[src/rtl/and_gate.sv]
// Bitwise AND cell with combinational and registered results, an all-high flag and a
// saturating rise-event counter. Define AND_GATE_FILTER_EN to add a stability filter in front of y_q.
module and_gate #(
    parameter int unsigned WIDTH      = 1,
    parameter int unsigned CNT_W      = 16,
    parameter int unsigned FILTER_LEN = 2
) (
    input  logic             clk,
    input  logic             rst,
    input  logic [WIDTH-1:0] a,
    input  logic [WIDTH-1:0] b,
    output logic [WIDTH-1:0] y,
    output logic [WIDTH-1:0] y_q,
    output logic             all_high,
    output logic [CNT_W-1:0] edge_cnt
);

    // Elaboration-time parameter sanity checks
    if (WIDTH < 1)      begin : g_bad_width  $error("and_gate: WIDTH must be >= 1");      end
    if (CNT_W < 1)      begin : g_bad_cnt_w  $error("and_gate: CNT_W must be >= 1");      end
    if (FILTER_LEN < 1) begin : g_bad_filter $error("and_gate: FILTER_LEN must be >= 1"); end

    logic [WIDTH-1:0] y_q_next;
    logic             rise;

    assign y = a & b;

`ifdef AND_GATE_FILTER_EN
    localparam int unsigned STAB_W = $clog2(FILTER_LEN + 1);

    logic [WIDTH-1:0]  cand;
    logic [STAB_W-1:0] stab;
    logic [STAB_W-1:0] stab_next;

    // A new sample value restarts the run at one; y_q follows only after a full run
    always_comb begin
        stab_next = stab;
        y_q_next  = y_q;
        if (y != cand) begin
            stab_next = STAB_W'(1);
        end else if (stab < STAB_W'(FILTER_LEN)) begin
            stab_next = stab + STAB_W'(1);
        end
        if (stab_next >= STAB_W'(FILTER_LEN)) begin
            y_q_next = y;
        end
    end

    always_ff @(posedge clk or posedge rst) begin
        if (rst) begin
            cand <= '0;
            stab <= '0;
        end else begin
            cand <= y;
            stab <= stab_next;
        end
    end
`else
    assign y_q_next = y;
`endif

    // Any bit going 0->1 on this edge is a single rise event
    assign rise = |(y_q_next & ~y_q);

    always_ff @(posedge clk or posedge rst) begin
        if (rst) begin
            y_q      <= '0;
            edge_cnt <= '0;
        end else begin
            y_q <= y_q_next;
            if (rise && (edge_cnt != {CNT_W{1'b1}})) begin
                edge_cnt <= edge_cnt + CNT_W'(1);
            end
        end
    end

    assign all_high = &y_q;

endmodule

[config.mk]
export PLATFORM = asap7
export DESIGN_NAME = and_gate
export DESIGN_NICKNAME = d
export VERILOG_FILES = /design/src/rtl/and_gate.sv
export SDC_FILE = /design/constraint.sdc
export NUM_CORES = 1
export LEC_CHECK = 0
export BUFFER_PORTS_ARGS = -buffer_cell BUFx4_ASAP7_75t_R
export CORE_ASPECT_RATIO = 1.5
export CORE_UTILIZATION = 48
export CORNER = BC
export CTS_CLUSTER_DIAMETER = 8
export DETAILED_ROUTE_END_ITERATION = 12
export PLACE_DENSITY_LB_ADDON = 0.3
export SLEW_MARGIN = 15
export SYNTH_ARGS = -nofsm -noshare
export SYNTH_HDL_FRONTEND = slang
export SYNTH_SLANG_ARGS = --single-unit
[constraint.sdc]
# times in ps, capacitances in fF
create_clock -name clk -period 160 [get_ports clk]
set_input_delay 0 -clock clk [delete_from_list [all_inputs] [get_ports clk]]
set_output_delay 0 -clock clk [all_outputs]
set_load 5 [all_outputs]
==> results of run 1 <==
==> path summary, 6_finish.rpt <==
check,slack [ps],end,start
setup / recovery,-16,edge_cnt[10],edge_cnt[7]
hold / removal,5,all_high,rst
setup reg to reg,-16,edge_cnt[10],edge_cnt[7]
hold reg to reg,52,edge_cnt[11],edge_cnt[11]
max in group asynchronous,135,edge_cnt[11],rst
min in group clk,11,all_high,a
==> worst max-delay path, cell delays in order (launching register included) <==
cell and delay (ps):
DFFASRHQNx1 46, OR4x1 39, OR4x2 41, AND4x1 16, XNOR2x2 21
==> per-layer routing <==
metal / track usage / vias up / wire (um)
M1: - / 385 / -
M6: 0 / 0 / 0
M3: 0.1515 / 66 / 144
M4: 0.01730 / 21 / 22
M2: 0.1293 / 535 / 72
M7: 0 / - / 0
M5: 0.03707 / 0 / 20
==> synthesized netlist by cell type <==
cell type / number
AND2x2: 3
AND3x1: 4
AND4x1: 4
AND5x1: 1
AO21x1: 1
AOI21x1: 2
BUFx2: 1
DFFASRHQNx1: 17
INVx1: 19
NAND2x1: 1
NAND3x1: 1
NOR2x1: 6
OA211x2: 1
OR3x1: 2
OR3x2: 1
OR4x1: 5
OR4x2: 3
TIEHIx1: 1
XNOR2x1: 4
XNOR2x2: 8
==> registers in the layout, indices dropped and copies added, names as in the netlist <==
name      flops
edge_cnt     16
all_high      1
==> stage by stage <==
step           power [mW]  area [sq um]
2_1_floorplan      0.6062         13.56
3_3_place_gp       0.8432         18.82
3_5_place_dp       0.8491         18.82
4_1_cts            0.9398         19.57
5_1_grt            0.9657         19.57
6_report           0.9368         19.57
==> report_power, final <==
part / total [mW] / switching (mW) / internal [mW]
sequential: 0.280 / 0.0379 / 0.243
combinational: 0.575 / 0.280 / 0.294
clock: 0.0818 / 0.0483 / 0.0334
==> kinds of logic (layout without fill, tap and decap cells) <==
| kind of cell | Yosys count | count (layout) | share of synthesized area |
|---|---|---|---|
| and+or+nand+nor | 31 | 31 | 0.2370 |
| buffers and inverters | 20 | 71 | 0.07029 |
| DFF | 17 | 17 | 0.5011 |
| xor gates and xnor gates | 12 | 12 | 0.1542 |
| AOI/OAI and AO/OA | 4 | 4 | 0.03401 |
| other | 1 | 17 | 0.003401 |
==> final cells by class <==
class	count	area, sq um	area share
multi-input cells	47	5.468	0.2794
repair buffers	48	4.447	0.2273
clock buffers	4	0.2916	0.01490
tie cells	17	0.7436	0.03800
flip-flops and latches	17	6.444	0.3294
inverters	19	0.8311	0.04247
well taps	46	1.341	0.06855
==> what timing repair did <==
action | 4_1_cts | 5_1_grt
hold endpoints to repair | 18 | 0
setup endpoints to repair | 14 | 14
setup buffers | 1 | 0
hold buffers | 5 | 0
pin swaps | 13 | 8
==> cell usage in the layout (no fill, tap or decap), types with 4 or more instances in the layout <==
cell         count
XNOR2x1          4
AND3x1           4
BUFx3           21
TIEHIx1         17
XNOR2x2          8
NOR2x1           6
AND4x1           4
BUFx4           22
INVx1           19
DFFASRHQNx1     17
OR4x1            5
BUFx2            9
==> flow_summary_export.csv, run 1 <==
group,metric,value,unit
status,status,"finished with violations",
status,violations,"setup timing",
sta,fin_ws,-16.47,ps
cells_and_area,diodes,0,
sta,worst_slew_pin_slew,105.9,ps
cts,htree_levels,1,
sta,clock_skew,2.155,ps
yosys,synth_cell_types,20,
sta,whs,5.298,ps
routing,drt_iter0_markers,7,
cts,cts_tree,"done",
setup_path,critPathMaxFanout,6,
sta,fmax,5667,MHz
setup_path,critPathLaunchType,"register",
place,portBuffers,22,
sta,rsz0062_at_grt,"true",
global_route,grt_usage,0.06932,
floorplan,die_y,8.339,um
cells_and_area,final_cell_count_no_fill,198,
routing,vias_per_cell,5.086,
cts,clkTransAtPathRegs,21,ps
routing,postRouteAntennaNets,0,
sta,max-slew-margin-rel,0.6691,
power_and_ir_drop,powerDensity,47880,nW/um^2
cts,cts_resized,0,
global_route,grt-ovfl-total,0,
yosys,synth-seq-area-share,0.5011,
routing,wl_per_cell,1.308,um
setup_path,r2r_cells,4,
yosys,netlist_instances,85,
cells_and_area,area_growth_syn_to_layout,52.15,%
setup_path,worstPathRequired,180,ps
place,dp_hpwl,203.1,um
routing,dr.pass1.iters,4,
job,cap_viol_max_count,0,
floorplan,die_w,6.226,um
global_route,grt_pass1_vias,1048,
worst_hold_path,min_path_type,"in2async",
floorplan,initial_core_util,0.4980,
sta,finalSetupViolCount,13,
setup_path,crit_type,"reg2reg",
floorplan,num_rows,23,
cells_and_area,final_util,0.7578,
sta,period_needed,176.5,ps
yosys,synthTopCellsByArea,"DFFASRHQNx1 50%, XNOR2x2 10%, INVx1 6.5%",
setup_path,arrival,196,ps
yosys,synth-seq-cells,17,
floorplan,core,25.82,sq um
cts,numCtsBuffers,3,
yosys,yosys_warnings,1,
sta,setup_tns,-146.8,ps
routing,vias,1007,
cts,cts.sinks,17,
cts,root_buffer,"BUFx2",
yosys,synth_top_cell_by_area,"DFFASRHQNx1",
yosys,synth_area,12.86,sq um
yosys,syn_avg_cell_area,0.1513,sq um
power_and_ir_drop,peakVddDrop,20050,uV
routing,routed_wl,259,um
global_route,grt_pass1_wl,446,um
yosys,yosysTopAreaCellShare,0.5011,
floorplan,num_io_pins,23,
routing,drc,0,
cells_and_area,layout-drive-gt1-share,0.4474,
floorplan,die_area,51.92,sq um
sta,fin_crit_sh,1.103,
power_and_ir_drop,p_leak,10.97,nW
sta,timing.final.hold_violations,0,
sta,slew_violations,0,
place,dp.cells,188,
cells_and_area,nets,157,
place,place_worst_setup_slack,-12.87,ps
cts,cts_buffer_depth,2,
global_route,grt_max_degree,18,
place,gp_congestion,0.4791,
setup_path,crit_path_end_kind,"register",
cells_and_area,fill_cells,130,
cts,worstSkewPairLatency,32,ps
Power figures use the tool's default switching activity.
==> run 2: changes to the inputs <==
--- a/config.mk
+++ b/config.mk
@@ -11,6 +11,7 @@
 export CORNER = BC
 export CTS_CLUSTER_DIAMETER = 8
 export DETAILED_ROUTE_END_ITERATION = 12
+export GPL_TIMING_DRIVEN = 0
 export PLACE_DENSITY_LB_ADDON = 0.3
 export SLEW_MARGIN = 15
 export SYNTH_ARGS = -nofsm -noshare
==> flow_summary_export.csv, run 2 (same netlist as run 1, synthesis figures left out) <==
group,metric,value,unit
cts,worstSkewPairLatency,32,ps
routing,dr_wl_m3,137,um
sta,fmax,5639,MHz
cells_and_area,regMostFlops,"edge_cnt",
sta,max-slew-margin-rel,0.6844,
routing,routed_wl,236,um
cells_and_area,final_common_cell,"BUFx4",
cells_and_area,area_growth_syn_to_layout,50.45,%
setup_path,slowest_delay,49,ps
power_and_ir_drop,pwr-share-clk,0.087,
power_and_ir_drop,comb_power_share,0.605,
power_and_ir_drop,p_leak,10.63,nW
sta,slew_violations,0,
global_route,grt_pass1_wl,394,um
routing,vias_per_cell,4.954,
place,gp_congestion,0.4697,
cts,root_buffer,"BUFx2",
cells_and_area,layout-drive-gt1-share,0.4430,
routing,vias,966,
cells_and_area,largest_reg_flops,16,
routing,m4WireLength,16,um
routing,drt_iter0_markers,4,
setup_path,critPathLaunchType,"register",
global_route,grt_pass1_vias,982,
sta,clock_skew,2.504,ps
job,cap_viol_max_count,0,
setup_path,slowest_stage,"DFFASRHQNx1",
floorplan,die_w,6.226,um
cts,clkTransAtPathRegs,20,ps
setup_path,arrival,197,ps
global_route,grt_usage,0.06277,
global_route,grt_max_degree,18,
floorplan,initial_core_util,0.4980,
cts,cts_tree,"done",
setup_path,reg2reg_slack,-17,ps
sta,fin_ws,-17.35,ps
place,portBuffers,22,
setup_path,worstPathRequired,180,ps
power_and_ir_drop,p_sw,0.3642,mW
sta,worst_slew_pin_slew,101.0,ps
sta,period_needed,177.3,ps
cts,cts.sinks,17,
setup_path,crit_path_end_kind,"register",
place,place_worst_setup_slack,-24.30,ps
place,place_area,17.15,sq um
routing,wl_per_cell,1.210,um
routing,wl_m2,65,um
setup_path,critPathMaxFanout,6,
setup_path,cp_common_cell,"OR4x2",
worst_hold_path,min_path_type,"in2async",
setup_path,critPathBufInv,0,
floorplan,num_io_pins,23,
cells_and_area,final_cell_mix,"22 x BUFx4, 19 x INVx1, 17 x DFFASRHQNx1, 17 x TIEHIx1, 17 x BUFx3",
floorplan,die_area,51.92,sq um
power_and_ir_drop,p_int,0.5625,mW
cts,cts_buffer_depth,2,
routing,drc,0,
floorplan,core,25.82,sq um
sta,timing.final.hold_violations,0,
status,violations,"setup timing",
setup_path,worstPathCellList,"OR4x2 > OR4x2 > AND4x1 > XNOR2x2",
floorplan,num_rows,23,
power_and_ir_drop,switching_share,0.3930,
global_route,grt-ovfl-total,0,
cts,numCtsBuffers,3,
cells_and_area,diodes,0,
sta,finalSetupViolCount,16,
cells_and_area,finalInstanceArea,19.35,sq um
status,status,"finished with violations",
sta,rsz0062_at_grt,"true",
cells_and_area,nets,154,
place,dp_hpwl,177.1,um
cts,htree_levels,1,
power_and_ir_drop,powerDensity,47900,nW/um^2
power_and_ir_drop,peakVddDrop,17220,uV
cells_and_area,multi_input_area,5.526,sq um
cells_and_area,final-seq-area,6.444,sq um
setup_path,crit_type,"reg2reg",
cells_and_area,fill_cells,119,
setup_path,cpLargestDelayFamily,"simple AND/OR/NAND/NOR gates",
sta,fin_crit_sh,1.108,
floorplan,die_y,8.339,um
routing,dr.pass1.iters,2,
sta,setup_tns,-190.8,ps
power_and_ir_drop,p_seq_frac,0.308,
routing,postRouteAntennaNets,0,
==> run 2: cell types whose count changed in the layout (fill, tap and decap cells not counted), sizes merged <==
cell	change
BUF	-3
==> run 2: worst register-to-register path: stages (launching register included) <==
cell and delay (ps):
DFFASRHQNx1 49, OR4x2 39, OR4x2 38, AND4x1 19, XNOR2x2 20
==> run 2: final cells by class <==
class,count,share of cell area
tie cells,17,0.03843
inverters,19,0.04295
clock buffers,4,0.01507
flip-flops and latches,17,0.3331
multi-input cells,47,0.2856
well taps,46,0.06933
repair buffers,44,0.2118
plain buffers,1,0.003768
==> run 2: path summary, 6_finish.rpt <==
check                           cells after the start          from           end
worst max register to register                      4  edge_cnt[10]   edge_cnt[7]
max in group asynchronous                           3           rst   edge_cnt[7]
worst max-delay path                                4  edge_cnt[10]   edge_cnt[7]
min in group clk                                    4             a      all_high
worst min-delay path                                3           rst      all_high
worst min register to register                      2  edge_cnt[14]  edge_cnt[14]
==> run 2: power groups by stage <==
stage / registers (mW) / logic [mW] / clock network (mW)
6_report: 0.285 / 0.561 / 0.0806
5_1_grt: 0.289 / 0.579 / 0.0862
3_5_place_dp: 0.329 / 0.416 / 0
4_1_cts: 0.284 / 0.541 / 0.0825
2_1_floorplan: 0.318 / 0.288 / 0
3_3_place_gp: 0.326 / 0.413 / 0
==> run 2: through the flow <==
step           hold WS [ps]    util  std cells  total power, mW
6_report              5.093  0.7493        195           0.9267
3_5_place_dp          22.15  0.6640        169           0.7451
5_1_grt               7.221  0.7493        195           0.9549
4_1_cts               6.045  0.7391        192           0.9081
2_1_floorplan         8.491       -        101           0.6062
3_3_place_gp          21.70  0.6640        169           0.7386
==> run 2: routing by layer <==
layer / share of wire / vias up / global-route usage
M1: - / 378 / -
M2: 0.28 / 511 / 0.1039
M3: 0.58 / 56 / 0.1460
M4: 0.068 / 21 / 0.01990
M5: 0.068 / 0 / 0.03130
M6: 0 / 0 / 0
M7: 0 / - / 0
==> run 2: timing repair <==
item,in CTS,in global routing
pin swaps,13,8
endpoints found under the setup margin,16,14
gates resized for setup,1,0
hold buffers,5,0
setup buffers,14,3
endpoints found under the hold margin,19,0
==> run 3: changes to the inputs <==
--- a/config.mk
+++ b/config.mk
@@ -7,12 +7,14 @@
 export LEC_CHECK = 0
 export BUFFER_PORTS_ARGS = -buffer_cell BUFx4_ASAP7_75t_R
 export CORE_ASPECT_RATIO = 1.5
-export CORE_UTILIZATION = 48
+export CORE_UTILIZATION = 53
 export CORNER = BC
 export CTS_CLUSTER_DIAMETER = 8
 export DETAILED_ROUTE_END_ITERATION = 12
 export GPL_TIMING_DRIVEN = 0
 export PLACE_DENSITY_LB_ADDON = 0.3
+export SKIP_CTS_REPAIR_TIMING = 1
+export SKIP_LAST_GASP = 1
 export SLEW_MARGIN = 15
 export SYNTH_ARGS = -nofsm -noshare
 export SYNTH_HDL_FRONTEND = slang
==> constraint.sdc (replaced) <==
# times in ps, capacitances in fF
create_clock -name clk -period 175 [get_ports clk]
set_input_delay 0 -clock clk [delete_from_list [all_inputs] [get_ports clk]]
set_output_delay 0 -clock clk [all_outputs]
set_load 5 [all_outputs]
==> flow_summary_export.csv, run 3 (same netlist as run 1, synthesis figures left out) <==
group,metric,value,unit
status,status,"finished with violations",
status,violations,"setup timing",
floorplan,die_w,6.021,um
cells_and_area,regMostFlops,"edge_cnt",
cts,cts_tree,"done",
setup_path,arrival,199,ps
sta,finalSetupViolCount,9,
setup_path,r2r_end,"edge_cnt[9]",
cells_and_area,final_cell_mix,"25 x BUFx3, 22 x BUFx4, 19 x INVx1",
setup_path,rr_startpoint,"edge_cnt[0]",
floorplan,num_rows,22,
sta,fmax,5569,MHz
cells_and_area,nets,162,
routing,vias_per_cell,5.095,
floorplan,die_y,8.032,um
power_and_ir_drop,p_seq_frac,0.289,
power_and_ir_drop,powerDensity,46600,nW/um^2
power_and_ir_drop,p_int,0.5889,mW
power_and_ir_drop,fin_total_pwr,0.9362,mW
global_route,grt_max_degree,18,
sta,rsz0062_at_grt,"true",
setup_path,critPathMaxFanout,6,
routing,dr.pass1.iters,3,
cts,cts.sinks,17,
setup_path,worstPathRequired,195,ps
power_and_ir_drop,p_leak,11.24,nW
power_and_ir_drop,peakVddDrop,18030,uV
cts,clkTransAtPathRegs,23,ps
floorplan,initial_core_util,0.5492,
sta,setup_tns,-22.30,ps
sta,fin_crit_sh,1.026,
sta,fin_ws,-4.557,ps
global_route,grt_pass1_vias,891,
sta,whs,4.174,ps
cts,cts_buffer_depth,2,
sta,worst_slew_pin_slew,103.3,ps
setup_path,crit_path_end_kind,"register",
sta,max-slew-margin-rel,0.6771,
cells_and_area,finalInstanceArea,20.09,sq um
routing,postRouteAntennaNets,0,
global_route,grt_usage,0.06145,
cts,worstSkewPairLatency,33,ps
global_route,grt-ovfl-total,0,
setup_path,critPathLaunchType,"register",
place,portBuffers,22,
setup_path,r2r_cells,4,
cells_and_area,final_common_cell,"BUFx3",
place,place_area,17.09,sq um
cells_and_area,area_growth_syn_to_layout,56.23,%
floorplan,die_area,48.36,sq um
worst_hold_path,min_path_type,"in2async",
sta,slew_violations,0,
cts,htree_levels,1,
power_and_ir_drop,pwr-share-clk,0.116,
place,gp_congestion,0.5093,
setup_path,crit_type,"reg2reg",
floorplan,num_io_pins,23,
place,dp_hpwl,173.8,um
cells_and_area,diodes,0,
job,cap_viol_max_count,0,
routing,wl_per_cell,1.313,um
cts,root_buffer,"BUFx2",
power_and_ir_drop,comb_power_share,0.595,
sta,timing.final.hold_violations,0,
routing,drc,0,
routing,vias,1024,
cells_and_area,layout-drive-gt1-share,0.4650,
place,place_worst_setup_slack,-9.258,ps
cts,numCtsBuffers,3,
power_and_ir_drop,p_sw,0.3473,mW
power_and_ir_drop,switching_share,0.3710,
floorplan,core,23.42,sq um
global_route,grt_pass1_wl,372,um
setup_path,reg2reg_slack,-5,ps
cells_and_area,largest_reg_flops,16,
routing,routed_wl,264,um
sta,period_needed,179.6,ps
sta,clock_skew,3.140,ps
routing,drt_iter0_markers,12,
## run 3: worst max-delay path, stage by stage (launching register included)
cell and delay [ps]:
DFFASRHQNx1 50, OR4x2 39, OR4x2 39, AND4x1 16, XNOR2x2 21
## run 3: power groups by stage
| stage | sequential, mW | combinational, mW | clock, mW |
|---|---|---|---|
| finish | 0.270 | 0.557 | 0.109 |
| global route | 0.274 | 0.577 | 0.112 |
| CTS | 0.296 | 0.382 | 0.109 |
| detailed placement | 0.301 | 0.380 | 0 |
| global placement | 0.298 | 0.376 | 0 |
| floorplan | 0.291 | 0.263 | 0 |
## run 3: area by class of cell
type / count / area [sq um]
buffer: 1 / 0.07290
clock buffer: 4 / 0.4520
fill: 97 / 3.324
inverter: 19 / 0.8311
multi-input combinational: 47 / 5.468
sequential: 17 / 6.444
tap: 44 / 1.283
tie: 17 / 0.7436
timing repair buffer: 52 / 4.797
## run 3: how the worst max path moves through the flow
stage | startpoint | end | slack [ps] | cells past startpoint
2_1_floorplan | edge_cnt[4] | edge_cnt[14] | -1 | 4
6_report | edge_cnt[0] | edge_cnt[9] | -5 | 4
4_1_cts | edge_cnt[4] | edge_cnt[7] | -14 | 4
5_1_grt | edge_cnt[0] | edge_cnt[9] | -8 | 4
3_5_place_dp | edge_cnt[5] | edge_cnt[2] | -9 | 4
3_3_place_gp | edge_cnt[4] | edge_cnt[2] | -8 | 4
## run 3: per-stage QoR
| stage | utilization | instances |
|---|---|---|
| final | 0.8580 | 201 |
| after global routing | 0.8580 | 201 |
| after floorplan | - | 101 |
| after global placement | 0.7298 | 167 |
| after detailed placement | 0.7298 | 167 |
| after CTS | 0.7491 | 171 |
## run 3: metal layers
layer | up-vias | wire [um] | GRT usage
M1 | 394 | - | -
M4 | 16 | 26 | 0.02700
M5 | 0 | 11 | 0.03267
M2 | 550 | 76 | 0.1005
M7 | - | 0 | 0
M3 | 64 | 150 | 0.1368
M6 | 0 | 0 | 0
